`src/rtl/toggle_counter.sv`:
```
// Multi-mode register: hold, per-bit T flip-flop toggle, modulo up/down count, clamped load.
// Define TOGGLE_COUNTER_SAT_EN to make count mode saturate instead of wrap (wrap tied low).
module toggle_counter #(
    parameter int WIDTH     = 4,
    parameter int MAX_COUNT = 2**WIDTH-1
) (
    input  logic             clk,
    input  logic             reset,
    input  logic             en,
    input  logic [1:0]       mode,
    input  logic [WIDTH-1:0] t_in,
    input  logic             up_dn,
    input  logic [WIDTH-1:0] load_val,
    output logic [WIDTH-1:0] q,
    output logic [WIDTH-1:0] nq,
    output logic             tc,
    output logic             wrap
);

    localparam logic [WIDTH-1:0] MAX_V = WIDTH'(MAX_COUNT);
    localparam logic [WIDTH-1:0] ZERO  = '0;
    localparam logic [WIDTH-1:0] ONE   = WIDTH'(1);

    localparam logic [1:0] MODE_HOLD   = 2'b00;
    localparam logic [1:0] MODE_TOGGLE = 2'b01;
    localparam logic [1:0] MODE_COUNT  = 2'b10;
    localparam logic [1:0] MODE_LOAD   = 2'b11;

    logic [WIDTH-1:0] q_q, q_d;
    logic             wrap_q, wrap_d;
    logic [WIDTH-1:0] cnt_next;
    logic             cnt_wrap;

`ifdef TOGGLE_COUNTER_SAT_EN
    // Out-of-range values are pulled back to the ceiling in either direction.
    always_comb begin
        cnt_next = q_q;
        cnt_wrap = 1'b0;
        if (up_dn) begin
            if (q_q < MAX_V) cnt_next = q_q + ONE;
            else             cnt_next = MAX_V;
        end else begin
            if (q_q > MAX_V)      cnt_next = MAX_V;
            else if (q_q != ZERO) cnt_next = q_q - ONE;
            else                  cnt_next = ZERO;
        end
    end
`else
    // Wrap flags only true modulus rollover, never out-of-range recovery.
    always_comb begin
        cnt_next = q_q;
        cnt_wrap = 1'b0;
        if (up_dn) begin
            if (q_q < MAX_V) begin
                cnt_next = q_q + ONE;
            end else begin
                cnt_next = ZERO;
                cnt_wrap = (q_q == MAX_V);
            end
        end else begin
            if (q_q == ZERO) begin
                cnt_next = MAX_V;
                cnt_wrap = 1'b1;
            end else if (q_q > MAX_V) begin
                cnt_next = MAX_V;
            end else begin
                cnt_next = q_q - ONE;
            end
        end
    end
`endif

    always_comb begin
        q_d    = q_q;
        wrap_d = 1'b0;
        if (en) begin
            unique case (mode)
                MODE_HOLD:   q_d = q_q;
                MODE_TOGGLE: q_d = q_q ^ t_in;
                MODE_COUNT: begin
                    q_d    = cnt_next;
                    wrap_d = cnt_wrap;
                end
                MODE_LOAD:   q_d = (load_val > MAX_V) ? MAX_V : load_val;
            endcase
        end
    end

    always_ff @(posedge clk or posedge reset) begin
        if (reset) begin
            q_q    <= '0;
            wrap_q <= 1'b0;
        end else begin
            q_q    <= q_d;
            wrap_q <= wrap_d;
        end
    end

    assign q    = q_q;
    assign nq   = ~q_q;
    assign wrap = wrap_q;
    assign tc   = up_dn ? (q_q == MAX_V) : (q_q == ZERO);

endmodule

```
`config.mk`:
```
export PLATFORM = asap7
export DESIGN_NAME = toggle_counter
export DESIGN_NICKNAME = d
export VERILOG_FILES = /design/src/rtl/toggle_counter.sv
export SDC_FILE = /design/constraint.sdc
export NUM_CORES = 1
export LEC_CHECK = 0
export ABC_AREA = 0
export BUFFER_PORTS_ARGS = -buffer_cell BUFx2_ASAP7_75t_R
export CORE_AREA = 1 1 5.1 5.3
export CORNER = TC
export CTS_BUF_LIST = BUFx8_ASAP7_75t_R
export CTS_CLUSTER_DIAMETER = 8
export DETAILED_ROUTE_END_ITERATION = 8
export DIE_AREA = 0 0 6.1 6.3
export PLACE_DENSITY = 0.83
export SKIP_LAST_GASP = 1
export SLEW_MARGIN = 20
export SYNTH_ARGS = -nofsm -noshare
export SYNTH_HDL_FRONTEND = slang
export SYNTH_SLANG_ARGS = --single-unit
export TNS_END_PERCENT = 10
```
`constraint.sdc`:
```
# times in ps, capacitances in fF
create_clock -name clk -period 315 [get_ports clk]
set_clock_uncertainty 20 [all_clocks]
set_input_delay 63 -clock clk [delete_from_list [all_inputs] [get_ports clk]]
set_output_delay 63 -clock clk [all_outputs]
set_load 5 [all_outputs]
```
==> results of run 1 <==
[power breakdown]
group / internal (W) / switching (W) / leakage (nW)
sequential: 0.0000196 / 0.00000504 / 0.857
clock: 0.0000326 / 0.00000931 / 0.742
combinational: 0.0000267 / 0.0000332 / 6.63
total: 0.0000789 / 0.0000476 / 8.23
[sequential cells by signal, summed over array words and instances, names as in the netlist]
register and cells:
q 4, wrap 1
[cells in the mapped netlist, types with 2 or more instances]
cell type	instances	share of area [%]
DFFASRHQNx1_ASAP7_75t_R	5	25
INVx3_ASAP7_75t_R	2	1.9
AO21x1_ASAP7_75t_R	6	7.0
AND3x1_ASAP7_75t_R	6	7.0
OR4x1_ASAP7_75t_R	2	2.7
BUFx6f_ASAP7_75t_R	3	5.8
OR3x1_ASAP7_75t_R	2	2.3
OAI21x1_ASAP7_75t_R	2	3.1
INVx1_ASAP7_75t_R	8	4.6
AOI21x1_ASAP7_75t_R	5	7.7
XOR2x2_ASAP7_75t_R	2	4.3
AND2x2_ASAP7_75t_R	2	2.3
OA211x2_ASAP7_75t_R	2	3.1
XNOR2x2_ASAP7_75t_R	2	4.3
[worst max-delay path: cells and delay by family (launching register included)]
kind                   cells  cell delay, ps
buffers and inverters      2              40
and+or+nand+nor            2              63
DFF                        1              76
AOI/OAI and AO/OA          1               9
[worst min-delay path by stage]
stage	from	endpoint	slack (ps)	depth (start not counted)
floorplan	reset	q[0]	33	1
detailed placement	reset	q[1]	53	2
global route	reset	q[3]	12	2
global placement	reset	q[1]	52	2
CTS	reset	q[1]	11	2
finish	reset	q[0]	11	2
[through the flow]
| step | setup TNS (ps) | cells |
|---|---|---|
| floorplan | 0 | 66 |
| global placement | 0 | 118 |
| finish | 0 | 126 |
| global route | -5.43 | 126 |
| CTS | 0 | 126 |
| detailed placement | 0 | 118 |
[logic make-up (layout without fill, tap and decap cells)]
| family | after synthesis | count (layout) | synth area share (%) |
|---|---|---|---|
| compound gates | 19 | 19 | 28.0 |
| xor+xnor | 4 | 4 | 8.51 |
| buf+inv | 15 | 45 | 14.7 |
| flops | 5 | 5 | 25.1 |
| other cells | 1 | 5 | 0.580 |
| simple gates | 18 | 18 | 23.0 |
[metal layers]
layer | routed length, µm | vias up
M7 | 0 | -
M6 | 0 | 0
M5 | 11 | 0
M4 | 25 | 13
M3 | 81 | 53
M2 | 51 | 365
M1 | - | 275
[cell type report]
| class | instances | area (µm²) |
|---|---|---|
| inverters | 12 | 0.671 |
| repair buffers | 29 | 2.22 |
| multi-input cells | 41 | 4.49 |
| well taps | 30 | 0.875 |
| clock inverters | 1 | 0.0437 |
| fillers | 101 | 5.47 |
| clock buffers | 3 | 0.525 |
| flip-flops and latches | 5 | 1.90 |
| tie cells | 5 | 0.219 |
[timing repair]
action / 4_1_cts / 5_1_grt
setup buffers: 4 / 0
pin swaps: 1 / 0
endpoints found under the hold margin: 0 / 0
endpoints found under the setup margin: 1 / 1
gates resized for setup: 1 / 0
==> flow_metrics.tcl, run 1 <==
set metrics [dict create \
    run_status "completed" \
    grt.m2_usage_pct 11.3 \
    totalPowerFinal_w 0.000127 \
    reg2reg_to "q[2]" \
    mean_area_per_synthesized_cell_um2 0.122 \
    worstSetupEndpoint "tc" \
    grt_use_m4_pct 3.21 \
    post_synth_num_cell_types 27 \
    maxClockFrequency_mhz 3190 \
    final_hold_viol_count 0 \
    routed-via-count 706 \
    ys_async_sr_fraction_pct 100 \
    setup.worst_path.start_class "register" \
    avgRoutedWirePerCell_um 1.34 \
    first_pass_grt_wire_length_um 285 \
    die-width_um 6.10 \
    yosysSeqAreaShare_pct 25.1 \
    dr.pass1.iters 2 \
    tritoncts.num_buffers 3 \
    setup_slack_ps 1.08 \
    most_used_routing_layer_in_global_routing "M3" \
    timing.setup.critical_path_class "reg2out" \
    grt_max_degree 9 \
    clkSlewWorstSetupHoldPaths_ps 9 \
    r2r-start "q[1]" \
    kind_of_end_point_of_the_critical_path "output pin" \
    n_diodes 0 \
    finalHoldWorstSlack_ps 11.1 \
    design.core.area_um2 16.4 \
    power.density_nw_per_um2 11600 \
    gp_congestion 0.466 \
    grt_remaining_overflow 0 \
    finalNetCount 111 \
    start_point_of_the_critical_path "q[0]" \
    htree_levels 1 \
    die_height_um 6.30 \
    critical_path_arrival_ps 231 \
    cts.sinks 5 \
    num_io_pins 24 \
    cts_hold_repair.buffers 0 \
    report.final.setup_viol 0 \
    worst_skew_pair.late_latency_ps 41 \
    max_slew.worst_pin.slew_ps 61.0 \
    synth_area_um2 7.54 \
    cp_cell_sequence "INVx6, OR4x1, OR2x2, OAI21x1, BUFx3" \
    synthCells 62 \
    drc 0 \
    drv_slew 0 \
    maximum_capacitance_violations 0 \
    postSynthRegisterBits 5 \
    slew_headroom_pct 80.9 \
    yosys_warnings 1 \
    drt_iter0_markers 9 \
    largest_stage_delay_on_the_critical_path_ps 76 \
    final.min_clock_period_ps 314 \
    finalCritPeriodShare_pct 99.7 \
    synth_ff_type "DFFASRHQNx1_ASAP7_75t_R" \
    layout.cell_area.non_filler_um2 10.9 \
    ir_worst_vdd_v 0.00374 \
    route.antenna.remaining_nets 0 \
    reg2reg_slack_ps 57 \
    placed_area_um2 10.0 \
    worstRegToRegCells 6 \
    layout.cells.most_common "BUFx2_ASAP7_75t_R" \
    grt_pass1_vias 705 \
    rsz0062_at_grt "yes" \
    worst_setup_slack_post_dpl_ps 31.8 \
    global_route.usage.total_pct 6.16 \
    design.die.area_um2 38.4 \
    root_buffer "BUFx8_ASAP7_75t_R" \
    fp-row-count 15 \
    finalCoreUtilization_pct 66.7 \
    port_buffers 23 \
    m3_usage_grt_pct 11.4 \
    routed_wirelength_um 169 \
    slowest_stage "DFFASRHQNx1_ASAP7_75t_R" \
    drive_gt1_share_pct 50.0 \
    hold_class "in2async" \
    area_growth_syn_to_layout_pct 45.1 \
    required_ps 232 \
    detailedPlacementHpwl_um 139 \
    initial_core_utilization_pct 46.0 \
    tritoncts "done" \
    avgViaCountPerCell 5.60 \
    final_cell_mix "BUFx2_ASAP7_75t_R, INVx1_ASAP7_75t_R, BUFx3_ASAP7_75t_R" \
    total_leakage_power_nw 8.23 \
    clock_tree.buffer_depth 2 \
    crit_path_max_fanout 3 \
]
No activity file was read; power rests on OpenSTA's default activity.
==> run 2: changes to the inputs <==
--- a/config.mk
+++ b/config.mk
@@ -5,15 +5,15 @@
 export SDC_FILE = /design/constraint.sdc
 export NUM_CORES = 1
 export LEC_CHECK = 0
-export ABC_AREA = 0
+export ABC_AREA = 1
 export BUFFER_PORTS_ARGS = -buffer_cell BUFx2_ASAP7_75t_R
-export CORE_AREA = 1 1 5.1 5.3
+export CORE_AREA = 1 1 5.2 5.4
 export CORNER = TC
 export CTS_BUF_LIST = BUFx8_ASAP7_75t_R
 export CTS_CLUSTER_DIAMETER = 8
 export DETAILED_ROUTE_END_ITERATION = 8
-export DIE_AREA = 0 0 6.1 6.3
-export PLACE_DENSITY = 0.83
+export DIE_AREA = 0 0 6.2 6.4
+export PLACE_DENSITY = 0.85
 export SKIP_LAST_GASP = 1
 export SLEW_MARGIN = 20
 export SYNTH_ARGS = -nofsm -noshare
==> constraint.sdc (replaced) <==
# times in ps, capacitances in fF
create_clock -name clk -period 315 [get_ports clk]
set_clock_uncertainty 20 [all_clocks]
set_input_delay 63 -clock clk [delete_from_list [all_inputs] [get_ports clk]]
set_output_delay 63 -clock clk [all_outputs]
set_load 1 [all_outputs]
==> run 2 against run 1 <==
Critical path depth unchanged; core utilization decreased by 1.1 points; setup slack improved by 4.8 ps; critical path type unchanged.
==> flow_metrics.tcl, run 2 <==
set metrics [dict create \
    run_status "completed" \
    area_growth_syn_to_layout_pct 43.3 \
    finalNetCount 112 \
    drv_slew 0 \
    synth_ff_type "DFFASRHQNx1_ASAP7_75t_R" \
    required_ps 232 \
    m4RoutedLength_um 14 \
    timing.setup.critical_path_class "reg2out" \
    cts_hold_repair.buffers 0 \
    final_cell_mix "BUFx2_ASAP7_75t_R, INVx1_ASAP7_75t_R, NOR2x2_ASAP7_75t_R" \
    drive_gt1_share_pct 57.7 \
    port_buffers 23 \
    layout.cells.most_common "BUFx2_ASAP7_75t_R" \
    netSwitchingPower_w 0.0000392 \
    initial_core_utilization_pct 45.8 \
    kind_of_end_point_of_the_critical_path "output pin" \
    first_pass_grt_wire_length_um 244 \
    gp_congestion 0.467 \
    synth.top_cells.by_count "INVx1_ASAP7_75t_R, NOR2x2_ASAP7_75t_R, DFFASRHQNx1_ASAP7_75t_R, NAND2x1_ASAP7_75t_R" \
    ir_worst_vdd_v 0.00298 \
    internal_power_w 0.0000777 \
    power.clock.fraction_pct 35.2 \
    clkSlewWorstSetupHoldPaths_ps 9 \
    yosysSeqAreaShare_pct 23.0 \
    mean_area_per_synthesized_cell_um2 0.131 \
    layout.cell_area.non_filler_um2 11.8 \
    total_leakage_power_nw 8.43 \
    die_height_um 6.40 \
    routed-via-count 605 \
    root_buffer "BUFx8_ASAP7_75t_R" \
    largest_register_ff_count 4 \
    maximum_capacitance_violations 0 \
    finalHoldWorstSlack_ps 9.81 \
    ys_top_cells_by_area "DFFASRHQNx1_ASAP7_75t_R, NOR2x2_ASAP7_75t_R, XNOR2x2_ASAP7_75t_R" \
    drc 0 \
    slew_headroom_pct 78.6 \
    grt_pass1_vias 589 \
    synth.most_common_cell "INVx1_ASAP7_75t_R" \
    n_diodes 0 \
    num_io_pins 24 \
    setup_tns_ps 0 \
    avgRoutedWirePerCell_um 1.17 \
    power.density_nw_per_um2 9930 \
    design.die.area_um2 39.7 \
    start_point_of_the_critical_path "q[0]" \
    avgViaCountPerCell 4.69 \
    finalCritPeriodShare_pct 98.1 \
    fp-row-count 16 \
    r2r-start "q[0]" \
    ys_async_sr_fraction_pct 100 \
    synth_area_leader_cell "DFFASRHQNx1_ASAP7_75t_R" \
    report.final.setup_viol 0 \
    placed_area_um2 10.9 \
    crit_path_max_fanout 4 \
    share_of_yosys_cell_area_claimed_by_the_top_area_cell_type_pct 23.0 \
    detailedPlacementHpwl_um 133 \
    synth_area_um2 8.22 \
    stdcell_count 129 \
    postSynthRegisterBits 5 \
    die-width_um 6.20 \
    max_slew.worst_pin.slew_ps 68.5 \
    m3RoutedLength_um 73 \
    critical_path_arrival_ps 226 \
    routedLengthm2_um 51 \
    htree_levels 1 \
    dr.pass1.iters 1 \
    routed_wirelength_um 151 \
    global_route.usage.total_pct 5.05 \
    synthCells 63 \
    place_inst 121 \
    comb_power_share_pct 45.2 \
    design.core.area_um2 18.0 \
    nFillCells 100 \
    tritoncts "done" \
    clock_tree.buffer_depth 2 \
    route.antenna.remaining_nets 0 \
    worst_skew_pair.late_latency_ps 41 \
    tritoncts.num_buffers 3 \
    cts.sinks 5 \
    drt_iter0_markers 0 \
    final_hold_viol_count 0 \
    p_sw_share_pct 33.5 \
    maxClockFrequency_mhz 3230 \
    grt_max_degree 9 \
    grt_remaining_overflow 0 \
    setup.worst_path.start_class "register" \
    final.min_clock_period_ps 309 \
    post_synth_num_cell_types 25 \
    yosys_warnings 1 \
    hold_class "in2async" \
    rsz0062_at_grt "no" \
    p_seq_share_pct 19.5 \
]
## run 2: final cells by class
cell class	count	area [µm²]	share of cell area [%]
Tap cell	32	0.933	7.92
Sequential cell	5	1.90	16.1
Timing Repair Buffer	27	2.03	17.2
Tie cell	5	0.219	1.86
Multi-Input combinational cell	43	5.41	45.9
Inverter	13	0.729	6.19
Clock inverter	1	0.0437	0.371
Clock buffer	3	0.525	4.46
## run 2: worst max-delay path, cell delays in order (launching register included)
cell                     delay, ps
DFFASRHQNx1_ASAP7_75t_R         75
NAND2x1_ASAP7_75t_R             31
NOR2x1_ASAP7_75t_R              23
NOR2x2_ASAP7_75t_R              20
NOR2x2_ASAP7_75t_R              14
BUFx2_ASAP7_75t_R               21
## run 2: routing by layer
layer	vias to the layer above	part of all wire, %	global-route usage (%)
M1	256	-	-
M2	304	34	10.0
M3	31	48	9.31
M4	14	9.3	1.82
M5	0	7.3	3.89
M6	0	0	0
M7	-	0	0
## run 2: power by group through the flow
stage	Clock [W]	Sequential, W	Combinational [W]
finish	0.0000412	0.0000229	0.0000529
CTS	0.0000415	0.0000233	0.0000510
detailed placement	0	0.0000249	0.0000473
global route	0.0000429	0.0000230	0.0000553
floorplan	0	0.0000247	0.0000350
global placement	0	0.0000247	0.0000468
## run 2: through the flow
step | utilization [%] | worst slack, ps | power (W)
after CTS | 64.6 | 1.44 | 0.000116
after floorplan | - | 58.1 | 0.0000597
after detailed placement | 60.5 | 32.8 | 0.0000722
final | 65.6 | 5.86 | 0.000117
after global placement | 60.5 | 37.5 | 0.0000715
after global routing | 65.6 | 0.435 | 0.000121
## run 2: path summary, 6_finish.rpt
kind	end	slack (ps)	depth (start not counted)
min in group clk	q[1]	28	3
setup / recovery	tc	6	5
hold reg to reg	q[3]	65	2
hold / removal	wrap	10	2
setup reg to reg	q[3]	80	6
max in group asynchronous	q[0]	256	2
## run 2: cell families (layout without fill, tap and decap cells)
family,Yosys count,in the layout,share of synthesized area [%]
and+or+nand+nor,24,24,34.9
other,1,5,0.532
buffers and inverters,14,44,10.6
AOI/OAI and AO/OA,14,14,20.9
DFF,5,5,23.0
xor gates and xnor gates,5,5,9.93
## run 2: what timing repair did
item,4_1_cts,5_1_grt
cloned,0,0
setup endpoints to repair,1,1
resized for setup,0,0
setup buffers,2,2
hold endpoints to repair,0,0
==> run 3: changes to the inputs <==
--- a/config.mk
+++ b/config.mk
@@ -13,7 +13,8 @@
 export CTS_CLUSTER_DIAMETER = 8
 export DETAILED_ROUTE_END_ITERATION = 8
 export DIE_AREA = 0 0 6.2 6.4
-export PLACE_DENSITY = 0.85
+export PLACE_DENSITY_LB_ADDON = 0.1
+export SETUP_SLACK_MARGIN = 30.0
 export SKIP_LAST_GASP = 1
 export SLEW_MARGIN = 20
 export SYNTH_ARGS = -nofsm -noshare
==> run 3 against run 2 <==
Global-route usage up 0.24 points; largest power group unchanged; core utilization up 2.0 points; setup slack better by 17 ps; sequential cell count unchanged.
==> flow_metrics.tcl, run 3 (synthesis results as in run 2) <==
set metrics [dict create \
    grt_pass1_vias 654 \
    required_ps 232 \
    power.clock.fraction_pct 34.4 \
    crit_path_max_fanout 3 \
    clock_tree.buffer_depth 2 \
    p_sw_share_pct 33.1 \
    run_status "completed" \
    area_growth_syn_to_layout_pct 47.7 \
    finalNetCount 116 \
    htree_levels 1 \
    global_route.usage.total_pct 5.30 \
    power.density_nw_per_um2 9910 \
    report.final.setup_viol 0 \
    worst_skew_pair.late_latency_ps 41 \
    grt_max_degree 9 \
    ir_worst_vdd_v 0.00314 \
    setup.worst_path.start_class "register" \
    dr.pass1.iters 2 \
    layout.cells.most_common "BUFx2_ASAP7_75t_R" \
    cts_hold_repair.buffers 0 \
    setup_tns_ps 0 \
    critical_path_arrival_ps 209 \
    kind_of_end_point_of_the_critical_path "output pin" \
    port_buffers 23 \
    netSwitchingPower_w 0.0000398 \
    largest_register_ff_count 4 \
    timing.setup.critical_path_class "reg2out" \
    total_leakage_power_nw 9.10 \
    reg2reg_slack_ps 76 \
    comb_power_share_pct 47.0 \
    tritoncts.num_buffers 3 \
    gp_congestion 0.464 \
    design.die.area_um2 39.7 \
    drc 0 \
    finalCritPeriodShare_pct 92.7 \
    fp-row-count 16 \
    hold_class "in2async" \
    drive_gt1_share_pct 59.4 \
    die-width_um 6.20 \
    internal_power_w 0.0000806 \
    tritoncts "done" \
    slew_headroom_pct 78.8 \
    route.antenna.remaining_nets 0 \
    worst_setup_slack_post_dpl_ps 42.4 \
    maxClockFrequency_mhz 3420 \
    drt_iter0_markers 2 \
    routed_wirelength_um 141 \
    num_io_pins 24 \
    p_seq_share_pct 18.7 \
    clkSlewWorstSetupHoldPaths_ps 9 \
    final_hold_viol_count 0 \
    maximum_capacitance_violations 0 \
    initial_core_utilization_pct 45.8 \
    routed-via-count 619 \
    n_diodes 0 \
    design.core.area_um2 18.0 \
    root_buffer "BUFx8_ASAP7_75t_R" \
    final.min_clock_period_ps 292 \
    max_slew.worst_pin.slew_ps 67.8 \
    final_cell_mix "BUFx2_ASAP7_75t_R, BUFx3_ASAP7_75t_R, INVx1_ASAP7_75t_R" \
    detailedPlacementHpwl_um 127 \
    avgViaCountPerCell 4.65 \
    setup_slack_ps 23.0 \
    drv_slew 0 \
    cts.sinks 5 \
    die_height_um 6.40 \
    rsz0062_at_grt "yes" \
    grt_remaining_overflow 0 \
    avgRoutedWirePerCell_um 1.06 \
    first_pass_grt_wire_length_um 255 \
]
run 3: cell types whose count changed in the layout (fill, tap and decap cells not counted):
cell               delta
BUFx2_ASAP7_75t_R     -1
BUFx3_ASAP7_75t_R     +5
run 3: repair_timing:
| item | CTS | global route |
|---|---|---|
| setup buffers | 5 | 2 |
| gates cloned | 0 | 0 |
| endpoints found under the setup margin | 1 | 1 |
| gates resized for setup | 1 | 0 |
| endpoints found under the hold margin | 0 | 0 |
| pin swaps | 3 | 2 |
run 3: worst max-delay path, stage by stage, from the launching register on:
cell                     delay [ps]
DFFASRHQNx1_ASAP7_75t_R          72
NAND2x1_ASAP7_75t_R              28
NOR2x1_ASAP7_75t_R               20
NOR2x2_ASAP7_75t_R               17
NOR2x2_ASAP7_75t_R               12
BUFx3_ASAP7_75t_R                18
run 3: worst paths after layout:
| kind | cells past startpoint | end | start |
|---|---|---|---|
| worst max-delay path | 5 | tc | q[0] |
| worst min-delay path | 2 | wrap | reset |
| worst max register to register | 7 | q[3] | q[0] |
| worst min register to register | 2 | q[3] | q[3] |
| max in group asynchronous | 2 | q[1] | reset |
| min in group clk | 3 | q[1] | load_val[1] |
run 3: metal layers:
metal | global-route usage [%] | share of wire (%) | vias to the layer above | wire length, µm
M5 | 4.54 | 9.2 | 0 | 13
M7 | 0 | 0 | - | 0
M1 | - | - | 263 | -
M6 | 0 | 0 | 0 | 0
M2 | 10.7 | 33 | 299 | 47
M4 | 2.04 | 9.9 | 16 | 14
M3 | 9.15 | 47 | 41 | 66
run 3: power by group through the flow:
stage,clock (W),combinational [W],sequential (W)
2_1_floorplan,0,0.0000350,0.0000247
3_3_place_gp,0,0.0000493,0.0000236
3_5_place_dp,0,0.0000495,0.0000237
4_1_cts,0.0000417,0.0000549,0.0000225
5_1_grt,0.0000428,0.0000594,0.0000228
6_report,0.0000413,0.0000566,0.0000225
run 3: stage by stage:
stage               cell area (µm²)  hold slack (ps)  total power (W)  instances  utilization (%)
floorplan                      8.40             32.5        0.0000597         67                -
global placement               10.9             52.0        0.0000730        122             61.0
detailed placement             10.9             52.4        0.0000732        122             61.0
CTS                            12.0             10.5         0.000119        131             66.6
global route                   12.1             11.9         0.000125        133             67.6
finish                         12.1             9.38         0.000120        133             67.6
run 3: final cells by class:
cell class                 instances  area, µm²
clock inverter                     1     0.0437
multi-input combinational         43       5.41
clock buffer                       3      0.525
sequential                         5       1.90
inverter                          13      0.729
tie                                5      0.219
tap                               32      0.933
timing repair buffer              31       2.39
fill                             115       5.82
